--- src/rtl/cdb_arbiter.sv ---
// cdb_arbiter: round-robin arbiter that shares the common data bus (CDB)
// between NUM_FU functional units. Each FU hands its result into a
// one-entry holding register through fu_valid/fu_ready. Each cycle one held
// result is chosen and broadcast on the registered cdb_* outputs.
//
// Ports:
//   clock, reset_n        clock, asynchronous active-low reset
//   flush                 drops held results and the outgoing broadcast
//   fu_valid/fu_ready     per-FU handshake
//   fu_tag/fu_data        per-FU result, FU i at [i*W +: W]
//   cdb_valid/tag/data    registered broadcast
//   cdb_src               index of the FU that produced the broadcast
//   perf_bcast_cnt        broadcasts issued      (CDB_PERF_CNT_EN only)
//   perf_conflict_cnt     cycles with >= 2 holds (CDB_PERF_CNT_EN only)
//
// Optional build macro: CDB_PERF_CNT_EN adds the two performance counters.

module cdb_arbiter #(
    parameter int NUM_FU = 4,
    parameter int TAG_W  = 4,
    parameter int DATA_W = 32,
    localparam int SRC_W = $clog2(NUM_FU)
) (
    input  logic                     clock,
    input  logic                     reset_n,
    input  logic                     flush,
    input  logic [NUM_FU-1:0]        fu_valid,
    output logic [NUM_FU-1:0]        fu_ready,
    input  logic [NUM_FU*TAG_W-1:0]  fu_tag,
    input  logic [NUM_FU*DATA_W-1:0] fu_data,
    output logic                     cdb_valid,
    output logic [TAG_W-1:0]         cdb_tag,
    output logic [DATA_W-1:0]        cdb_data,
`ifdef CDB_PERF_CNT_EN
    output logic [31:0]              perf_bcast_cnt,
    output logic [31:0]              perf_conflict_cnt,
`endif
    output logic [SRC_W-1:0]         cdb_src
);

    logic [NUM_FU-1:0]             hold_valid_q, hold_valid_d;
    logic [NUM_FU-1:0][TAG_W-1:0]  hold_tag_q,   hold_tag_d;
    logic [NUM_FU-1:0][DATA_W-1:0] hold_data_q,  hold_data_d;
    logic [SRC_W-1:0]              rr_ptr_q,     rr_ptr_d;
    logic                          cdb_valid_q,  cdb_valid_d;
    logic [TAG_W-1:0]              cdb_tag_q,    cdb_tag_d;
    logic [DATA_W-1:0]             cdb_data_q,   cdb_data_d;
    logic [SRC_W-1:0]              cdb_src_q,    cdb_src_d;

    logic [NUM_FU-1:0] grant;
    logic              grant_vld;
    logic [SRC_W-1:0]  grant_idx;

    // Round-robin search starting at rr_ptr; first held entry wins.
    always_comb begin
        int idx;
        grant_vld = 1'b0;
        grant_idx = '0;
        idx       = 0;
        for (int k = 0; k < NUM_FU; k++) begin
            idx = int'(rr_ptr_q) + k;
            if (idx >= NUM_FU) idx = idx - NUM_FU;
            if (!grant_vld && hold_valid_q[SRC_W'(idx)]) begin
                grant_vld = 1'b1;
                grant_idx = SRC_W'(idx);
            end
        end
        grant = '0;
        if (grant_vld) grant[grant_idx] = 1'b1;
    end

    // A granted slot frees up this cycle, so its FU can refill on the same
    // edge; this keeps a lone streaming FU at one result per cycle.
    assign fu_ready = ~hold_valid_q | grant;

    always_comb begin
        hold_valid_d = hold_valid_q & ~grant;
        hold_tag_d   = hold_tag_q;
        hold_data_d  = hold_data_q;
        for (int i = 0; i < NUM_FU; i++) begin
            if (fu_valid[i] && fu_ready[i]) begin
                hold_valid_d[i] = 1'b1;
                hold_tag_d[i]   = fu_tag[i*TAG_W +: TAG_W];
                hold_data_d[i]  = fu_data[i*DATA_W +: DATA_W];
            end
        end

        cdb_valid_d = grant_vld;
        cdb_tag_d   = cdb_tag_q;
        cdb_data_d  = cdb_data_q;
        cdb_src_d   = cdb_src_q;
        rr_ptr_d    = rr_ptr_q;
        if (grant_vld) begin
            cdb_tag_d  = hold_tag_q[grant_idx];
            cdb_data_d = hold_data_q[grant_idx];
            cdb_src_d  = grant_idx;
            if (grant_idx == SRC_W'(NUM_FU - 1)) rr_ptr_d = '0;
            else rr_ptr_d = grant_idx + 1'b1;
        end

        // Flush wins over grants and accepts alike.
        if (flush) begin
            hold_valid_d = '0;
            cdb_valid_d  = 1'b0;
            cdb_tag_d    = cdb_tag_q;
            cdb_data_d   = cdb_data_q;
            cdb_src_d    = cdb_src_q;
            rr_ptr_d     = '0;
        end
    end

    always_ff @(posedge clock or negedge reset_n) begin
        if (!reset_n) begin
            hold_valid_q <= '0;
            hold_tag_q   <= '0;
            hold_data_q  <= '0;
            rr_ptr_q     <= '0;
            cdb_valid_q  <= 1'b0;
            cdb_tag_q    <= '0;
            cdb_data_q   <= '0;
            cdb_src_q    <= '0;
        end else begin
            hold_valid_q <= hold_valid_d;
            hold_tag_q   <= hold_tag_d;
            hold_data_q  <= hold_data_d;
            rr_ptr_q     <= rr_ptr_d;
            cdb_valid_q  <= cdb_valid_d;
            cdb_tag_q    <= cdb_tag_d;
            cdb_data_q   <= cdb_data_d;
            cdb_src_q    <= cdb_src_d;
        end
    end

    assign cdb_valid = cdb_valid_q;
    assign cdb_tag   = cdb_tag_q;
    assign cdb_data  = cdb_data_q;
    assign cdb_src   = cdb_src_q;

`ifdef CDB_PERF_CNT_EN
    logic [31:0] bcast_cnt_q,    bcast_cnt_d;
    logic [31:0] conflict_cnt_q, conflict_cnt_d;

    // Counters survive flush; only reset clears them.
    always_comb begin
        int nheld;
        nheld = 0;
        for (int i = 0; i < NUM_FU; i++) begin
            if (hold_valid_q[i]) nheld = nheld + 1;
        end
        bcast_cnt_d    = bcast_cnt_q + 32'(cdb_valid_d);
        conflict_cnt_d = conflict_cnt_q + 32'(nheld >= 2);
    end

    always_ff @(posedge clock or negedge reset_n) begin
        if (!reset_n) begin
            bcast_cnt_q    <= '0;
            conflict_cnt_q <= '0;
        end else begin
            bcast_cnt_q    <= bcast_cnt_d;
            conflict_cnt_q <= conflict_cnt_d;
        end
    end

    assign perf_bcast_cnt    = bcast_cnt_q;
    assign perf_conflict_cnt = conflict_cnt_q;
`endif

endmodule
--- config.mk ---
export PLATFORM = asap7
export DESIGN_NAME = cdb_arbiter
export DESIGN_NICKNAME = d
export VERILOG_FILES = /design/src/rtl/cdb_arbiter.sv
export SDC_FILE = /design/constraint.sdc
export NUM_CORES = 1
export LEC_CHECK = 0
export ABC_AREA = 1
export CORE_ASPECT_RATIO = 0.9
export CORE_MARGIN = 3
export CORE_UTILIZATION = 50
export CORNER = BC
export DETAILED_ROUTE_END_ITERATION = 10
export DONT_BUFFER_PORTS = 1
export PLACE_DENSITY = 0.73
export SLEW_MARGIN = 20
export SYNTH_ARGS = -nofsm -noshare
export SYNTH_HDL_FRONTEND = slang
export SYNTH_SLANG_ARGS = --single-unit
export TNS_END_PERCENT = 1
--- constraint.sdc ---
# times in ps, capacitances in fF
create_clock -name clock -period 590 [get_ports clock]
set_clock_uncertainty 10 [all_clocks]
set_input_delay 29.5 -clock clock [delete_from_list [all_inputs] [get_ports clock]]
set_output_delay 29.5 -clock clock [all_outputs]
set_load 10 [all_outputs]
--- asap7_excerpts/config.mk ---
# From asap7/config.mk (excerpt)
# The design's config.mk overrides what is set with ?=.
export DONT_USE_CELLS          = *x1p*_ASAP7* *xp*_ASAP7*
export DONT_USE_CELLS          += SDF* ICG*
export IO_PLACER_H             ?= M4
export IO_PLACER_V             ?= M5
export PLACE_DENSITY ?= 0.60
export MIN_ROUTING_LAYER       ?= M2
export MIN_CLK_ROUTING_LAYER   ?= M4
export MAX_ROUTING_LAYER       ?= M7
--- asap7_excerpts/tech.lef ---
# From asap7/lef/asap7_tech_1x_201209.lef (excerpt)
LAYER M1
  TYPE ROUTING ;
  DIRECTION VERTICAL ;
  PITCH 0.036 ;
  WIDTH 0.018 ;
END M1
LAYER M2
  TYPE ROUTING ;
  DIRECTION HORIZONTAL ;
  WIDTH 0.018 ;
  PITCH 0.045 0.036 ;
END M2
LAYER M3
  TYPE ROUTING ;
  DIRECTION VERTICAL ;
  PITCH 0.036 ;
  WIDTH 0.018 ;
END M3
LAYER M4
  TYPE ROUTING ;
  DIRECTION HORIZONTAL ;
  PITCH 0.048 ;
  WIDTH 0.024 ;
END M4
LAYER M5
  TYPE ROUTING ;
  DIRECTION VERTICAL ;
  PITCH 0.048 ;
  WIDTH 0.024 ;
END M5
LAYER M6
  TYPE ROUTING ;
  DIRECTION HORIZONTAL ;
  PITCH 0.064 ;
  WIDTH 0.032 ;
END M6
LAYER M7
  TYPE ROUTING ;
  DIRECTION VERTICAL ;
  PITCH 0.064 ;
  WIDTH 0.032 ;
  TYPE ROUTING ;
  DIRECTION VERTICAL ;
END M7
# From asap7/lef/asap7sc7p5t_28_R_1x_220121a.lef (excerpt)
SITE asap7sc7p5t
  CLASS CORE ;
  SIZE 0.054 BY 0.270 ;
END asap7sc7p5t
--- asap7_excerpts/setRC.tcl ---
# From asap7/setRC.tcl (excerpt)
# Resistance in kohm and capacitance in fF, per um of wire. Final timing uses extracted values instead.
set_layer_rc -layer M2 -resistance 4.62311E-02 -capacitance 1.84542E-01
set_layer_rc -layer M3 -resistance 3.63251E-02 -capacitance 1.53955E-01
set_layer_rc -layer M4 -resistance 2.03083E-02 -capacitance 1.89434E-01
set_layer_rc -layer M5 -resistance 1.93005E-02 -capacitance 1.71593E-01
set_layer_rc -layer M6 -resistance 1.18619E-02 -capacitance 1.76146E-01
set_layer_rc -layer M7 -resistance 1.25311E-02 -capacitance 1.47030E-01
set_wire_rc -signal -resistance 3.23151E-02 -capacitance 1.73323E-01
set_wire_rc -clock -resistance 5.13971E-02 -capacitance 1.44549E-01
--- asap7_excerpts/cells.lib ---
/* Excerpt of the cell library that the flow read, with its values unchanged. Cells: for some kinds
   of gate, the type with the most instances after synthesis. Some cells of the worst setup path
   after synthesis are included. Some of that path's arcs have their delay table, with only the
   index points near the path's slews and loads. Units and nominal conditions, the same in each
   file, are given once. Other cells, attributes and tables are omitted. */
/* asap7/lib/NLDM/asap7sc7p5t_INVBUF_RVT_FF_nldm_220122.lib.gz */
library (asap7sc7p5t_INVBUF_RVT_FF_nldm_211120) {
  delay_model : table_lookup;
  capacitive_load_unit (1,ff);
  leakage_power_unit : "1pW";
  time_unit : "1ps";
  voltage_unit : "1V";
  nom_temperature : 0;
  nom_voltage : 0.77;
  operating_conditions (PVT_0P77V_0C) {
    process : 1;
    temperature : 0;
    voltage : 0.77;
  }
  lu_table_template (delay_template_7x7_x1) {
    variable_1 : input_net_transition;
    variable_2 : total_output_net_capacitance;
  }
  cell (BUFx3_ASAP7_75t_R) {
    area : 0.08748;
    pin (Y) {
      direction : output;
      function : "A";
      max_capacitance : 92.16;
      timing () {
        related_pin : "A";
        timing_sense : positive_unate;
        timing_type : combinational;
        cell_rise (delay_template_7x7_x1) {
          index_1 ("5, 10, 20, 40");
          index_2 ("11.52, 23.04, 46.08");
          values ( \
            "21.4832, 31.7658, 52.1587", \
            "22.9715, 33.2555, 53.6453", \
            "25.6585, 35.9459, 56.3511", \
            "29.4169, 39.6587, 60.0748" \
          );
        }
      }
    }
    pin (A) {
      direction : input;
      capacitance : 0.693513;
    }
  }
  cell (INVx1_ASAP7_75t_R) {
    area : 0.04374;
    leakage_power () {
      value : 32.6162;
    }
    pin (Y) {
      direction : output;
      function : "!A";
      max_capacitance : 46.08;
    }
    pin (A) {
      direction : input;
      capacitance : 0.683716;
    }
  }
}
/* asap7/lib/NLDM/asap7sc7p5t_OA_RVT_FF_nldm_211120.lib.gz */
library (asap7sc7p5t_OA_RVT_FF_nldm_211120) {
  lu_table_template (delay_template_7x7_x1) {
    variable_1 : input_net_transition;
    variable_2 : total_output_net_capacitance;
  }
  cell (OAI21x1_ASAP7_75t_R) {
    area : 0.11664;
    leakage_power () {
      value : 91.5746;
    }
    pin (Y) {
      direction : output;
      function : "(!A1 * !A2) + (!B)";
      max_capacitance : 46.08;
      timing () {
        related_pin : "A1";
        timing_sense : negative_unate;
        timing_type : combinational;
        cell_rise (delay_template_7x7_x1) {
          index_1 ("10, 20, 40, 80");
          index_2 ("0.72, 1.44, 2.88");
          values ( \
            "9.12952, 11.0154, 14.7337", \
            "11.6419, 13.9745, 17.9575", \
            "15.0582, 18.0923, 23.2044", \
            "19.9028, 23.8258, 30.5066" \
          );
        }
      }
    }
    pin (A1) {
      direction : input;
      capacitance : 1.23921;
    }
    pin (A2) {
      direction : input;
      capacitance : 1.07892;
    }
    pin (B) {
      direction : input;
      capacitance : 1.37889;
    }
  }
}
/* asap7/lib/NLDM/asap7sc7p5t_SIMPLE_RVT_FF_nldm_211120.lib.gz */
library (asap7sc7p5t_SIMPLE_RVT_FF_nldm_250407) {
  lu_table_template (delay_template_7x7) {
    variable_1 : input_net_transition;
    variable_2 : total_output_net_capacitance;
  }
  cell (NAND2x1_ASAP7_75t_R) {
    area : 0.08748;
    cell_leakage_power : 73.0228;
    leakage_power () {
      value : 73.0228;
    }
    pin (Y) {
      direction : output;
      function : "(!A) + (!B)";
      max_capacitance : 46.08;
      timing () {
        related_pin : "A";
        timing_sense : negative_unate;
        timing_type : combinational;
        cell_fall (delay_template_7x7) {
          index_1 ("10, 20");
          index_2 ("1.44, 2.88");
          values ( \
            "8.19198, 11.166", \
            "9.55224, 12.9468" \
          );
        }
      }
    }
    pin (A) {
      direction : input;
      capacitance : 1.07898;
    }
    pin (B) {
      direction : input;
      capacitance : 1.08055;
    }
  }
}
/* asap7/lib/NLDM/asap7sc7p5t_SEQ_RVT_FF_nldm_220123.lib */
library (asap7sc7p5t_SEQ_RVT_FF_nldm_220123) {
  lu_table_template (delay_template_7x7) {
    variable_1 : input_net_transition;
    variable_2 : total_output_net_capacitance;
  }
  cell (DFFASRHQNx1_ASAP7_75t_R) {
    area : 0.37908;
    leakage_power () {
      value : 190.671;
    }
    pin (QN) {
      direction : output;
      function : "IQN";
      max_capacitance : 46.08;
      timing () {
        related_pin : "CLK";
        timing_sense : non_unate;
        timing_type : rising_edge;
        cell_fall (delay_template_7x7) {
          index_1 ("5, 10, 20");
          index_2 ("1.44, 2.88, 5.76, 11.52");
          values ( \
            "40.4407, 46.7566, 56.3899, 71.9257", \
            "41.9779, 48.2945, 57.9249, 73.4601", \
            "44.7739, 51.0991, 60.73, 76.2625" \
          );
        }
      }
    }
    pin (CLK) {
      direction : input;
      capacitance : 0.503152;
    }
    pin (D) {
      direction : input;
      capacitance : 0.623429;
    }
    pin (RESETN) {
      direction : input;
      capacitance : 0.802909;
    }
    pin (SETN) {
      direction : input;
      capacitance : 1.16446;
    }
    ff (IQN,IQNN) {
      clear : "!SETN";
      clocked_on : "CLK";
      next_state : "!D";
      preset : "!RESETN";
    }
  }
}
Cells and area after synthesis, for the excerpt's cell types
{ "synth_cell_usage": {"columns": ["cell", "n", "area_um2"], "rows": [
  ["OAI21x1", 264, 30.793],
  ["NAND2x1", 233, 20.383],
  ["INVx1", 197, 8.617],
  ["DFFASRHQNx1", 189, 71.646],
  ["BUFx3", 23, 2.012],
  ["types not in the excerpt (17)", 412, 53.071],
  ["all cells", 1318, 186.522]
]} }

Slew, load and delay along the worst setup path after synthesis
No wires, ideal clock.
{ "synth_path_start": {"path_type": "reg2reg", "launch_clock_arrival_ps": 0.0} }
{ "synth_path_arcs": {"columns": ["cell", "arc", "edge_in_out", "in_slew_ps", "load_fF", "arc_delay_ps", "out_arrival_ps"], "rows": [
  ["DFFASRHQNx1", "CLK -> QN", "rise -> fall", 0.0, 5.69, 54.6, 54.6],
  ["BUFx6f", "A -> Y", "fall -> fall", 40.1, 13.50, 26.3, 80.9],
  ["NOR2x2", "B -> Y", "fall -> rise", 15.9, 2.29, 10.0, 90.9],
  ["NOR2x1", "A -> Y", "rise -> fall", 14.8, 2.15, 13.4, 104.3],
  ["NAND2x1", "A -> Y", "fall -> rise", 16.4, 2.13, 15.4, 119.7],
  ["NAND2x1", "A -> Y", "rise -> fall", 19.4, 2.22, 11.3, 131.0],
  ["NOR2x2", "B -> Y", "fall -> rise", 15.2, 3.80, 12.2, 143.2],
  ["INVx1", "A -> Y", "rise -> fall", 16.5, 2.04, 11.0, 154.3],
  ["NAND2x2", "A -> Y", "fall -> rise", 13.8, 12.56, 25.8, 180.0],
  ["NAND2x2", "B -> Y", "rise -> fall", 43.2, 6.20, 18.5, 198.5],
  ["OAI21x1", "A1 -> Y", "fall -> rise", 24.8, 0.69, 12.4, 210.9],
  ["BUFx3", "A -> Y", "rise -> rise", 14.5, 13.91, 26.3, 237.2],
  ["BUFx6f", "A -> Y", "rise -> rise", 30.8, 22.75, 27.1, 264.4],
  ["NAND3x1", "A -> Y", "rise -> fall", 26.7, 1.08, 9.5, 273.9],
  ["NAND2x1", "B -> Y", "fall -> rise", 14.4, 0.62, 8.5, 282.4]
]} }
{ "synth_path_end": {"arrival_ps": 282.4, "required_time_ps": 565.0, "slack_ps": 282.6} }

==> results_dict.tcl <==
set metrics [dict create \
    postCtsSetupBuffers 0 \
    wl_per_cell_um 2.375 \
    initial_core_util_pct 51.55 \
    totalPowerFinal_mw 3.760 \
    final-setup-viol-count 0 \
    viasPerCell 6.720 \
    netlist_top_cells_area "DFFASRHQNx1 (38%), OAI21x1 (17%), NAND3x1 (16%), NAND2x1 (11%), INVx1 (4.6%)" \
    vias 14910 \
    stdcell_area_um2 244.1 \
    yosys_most_used_dff "DFFASRHQNx1" \
    m2Wirelength_mm 1.773 \
    path_clk_slew_ps 17 \
    ys_warn_count 1 \
    ios 194 \
    ys_top_cells_by_count "OAI21x1 (264), NAND2x1 (233), INVx1 (197)" \
    crit_path_start_kind "register" \
    cts_tree "done" \
    core-area_um2 361.8 \
    die_y_um 24.32 \
    slew_violations 0 \
    min_from "fu_data[110]" \
    die-width_um 26.36 \
    grt_max_degree 170 \
    syn_area_um2 186.5 \
    grt_pass1_vias 12100 \
    required_ps 551 \
    worst-path-max-fanout 37 \
    finalNetCount 2224 \
    max_freq_mhz 1867 \
    period_minus_slack_ps 535.6 \
    rsz0062_at_grt "false" \
    pre_cts_ws_ps 121.8 \
    dpl_cell_area_um2 192.4 \
    r2r-start "rr_ptr_q[0]" \
    cts_max_path_buffers 2 \
    place_congestion 0.5525 \
    hp-class "in2reg" \
    rows 66 \
    wirelength_mm 5.267 \
    async_flop_share_pct 100.0 \
    worst_pin_slew_ps 205.1 \
    end_kind "output port" \
    tns_ps 0 \
    final_layout_size_suffix_gt1_share_pct 33.56 \
    numCtsBuffers 17 \
    relSlewSlack_pct 35.91 \
    crit_arrival_ps 496 \
    overflow 0 \
    ir_drop_uv 6363 \
    drt_first_pass_iters 6 \
    drtAntennaViolNets 0 \
    synth.most_common_cell "OAI21x1" \
    route.m3.wl_mm 2.548 \
    grt_usage_pct 8.747 \
    h-tree-depth 4 \
    top_layer "M5" \
    clkSinkCount 189 \
    drc 0 \
    port_buffers 0 \
    reg2reg_to "hold_data_q[100]" \
    avgSynthCellArea_um2 0.1415 \
    dieArea_um2 641.1 \
    maxCapViolations 0 \
    power.density_nw_per_um2 15400 \
    fin_ws_ps 54.42 \
    holdWs_ps 2.786 \
    synth.distinct_cells 22 \
    reg2regPathDepth 15 \
    drtIter0Drc 245 \
    hold_viol_final 0 \
    grt_pass1_wl_mm 7.046 \
    clk_latency_ps 70 \
    syn2layout_area_growth_pct 30.86 \
    worst-setup-path-type "reg2out" \
    ctsRootBufferMaster "BUFx4" \
    hpwl_mm 3.239 \
    synth_top_area_cell "DFFASRHQNx1" \
    seq_area_frac_synth_pct 38.41 \
    p_leak_nw 123.2 \
    hold_depth 6 \
    netlist.area_leader.share_pct 38.41 \
    whs_endpoint "hold_data_q[110]" \
    synthCells 1318 \
    m4WireLength_um 683 \
    synth-seq-cells 189 \
    diodes 0 \
    status "completed" \
    r2r_slack_ps 74 \
    fin_crit_sh_pct 90.78 \
]
-- cell families after synthesis --
family / synth area share (%)
XOR/XNOR: 0.2580
AO/OA/AOI/OAI: 17.41
flip-flops: 38.41
AND/OR/NAND/NOR: 34.59
other: 0.02345
buffers and inverters: 9.310
-- layer usage --
layer  vias to the layer above  global-route usage, %
M7                           -                      0
M1                        5487                      -
M4                         168                  4.054
M6                           0                      0
M5                           0                  3.448
M3                        1156                  15.71
M2                        8094                  19.84
-- final cells by class --
type / instances / area (µm²)
Inverter: 199 / 8.763
Tie cell: 189 / 8.267
Multi-Input combinational cell: 831 / 97.58
Tap cell: 132 / 3.849
Timing Repair Buffer: 646 / 48.17
Fill cell: 1614 / 117.7
Sequential cell: 189 / 71.65
Clock buffer: 21 / 4.243
Clock inverter: 11 / 1.560
-- flip-flops by register name, summed over array words and instances (netlist names) --
register      flops
cdb_src           2
cdb_tag           4
cdb_data         32
cdb_valid         1
hold_data_q     128
hold_valid_q      4
hold_tag_q       16
rr_ptr_q          2
-- where the power goes --
part / internal [mW] / total [mW] / switching (mW)
clock network: 0.217 / 0.423 / 0.206
registers: 0.750 / 0.860 / 0.110
logic: 0.825 / 2.48 / 1.65
-- worst max-delay path, cell delays in order, from the launching register on --
cell and delay, ps:
DFFASRHQNx1 92, INVx2 34, NAND2x1 11, NAND2x1 15, NAND2x1 15, NAND2x2 19, NOR2x1 15, NAND2x2 40
NAND2x2 21, BUFx3 46, OAI21x1 22, BUFx3 64
-- placed cells by master (no fill, tap or decap), types with 2 or more instances in the layout --
cell type     instances
DFFASRHQNx1         189
BUFx3                23
TIEHIx1             189
INVx1               196
NOR3x1               37
INVx4                 2
NOR2x1               87
CKINVDCx6p67          2
NAND2x1             232
OA21x2                5
BUFx10               16
BUFx2               618
NAND3x1             182
OAI21x1             264
INVx5                 6
INVx3                 2
INVx2                 2
BUFx8                 2
BUFx16f               2
NAND2x2               5
XOR2x2                2
BUFx12                3
BUFx6f                2
AOI21x1               8
NOR2x2                6
-- metrics by stage --
| step | util, % | instances |
|---|---|---|
| 3_5_place_dp | 53.18 | 1565 |
| 5_1_grt | 67.46 | 2218 |
| 6_report | 67.46 | 2218 |
| 4_1_cts | 61.30 | 1919 |
| 3_3_place_gp | 53.18 | 1565 |
| 2_1_floorplan | - | 1506 |
-- repair_timing --
item | CTS | global route
endpoints found under the setup margin | 0 | 0
hold endpoints to repair | 340 | 178
hold buffers | 322 | 297
-- how the worst max path moves through the flow --
stage                 from          endpoint  slack [ps]  depth (start not counted)
6_report       rr_ptr_q[0]       fu_ready[3]          54                         11
5_1_grt        rr_ptr_q[0]       fu_ready[3]          42                         11
4_1_cts        rr_ptr_q[0]       fu_ready[3]          57                         11
3_5_place_dp   rr_ptr_q[0]  hold_data_q[122]         122                         13
3_3_place_gp   rr_ptr_q[0]  hold_data_q[105]         128                         13
2_1_floorplan  rr_ptr_q[0]  hold_data_q[118]         283                         14
No activity file was read; power rests on OpenSTA's default activity.
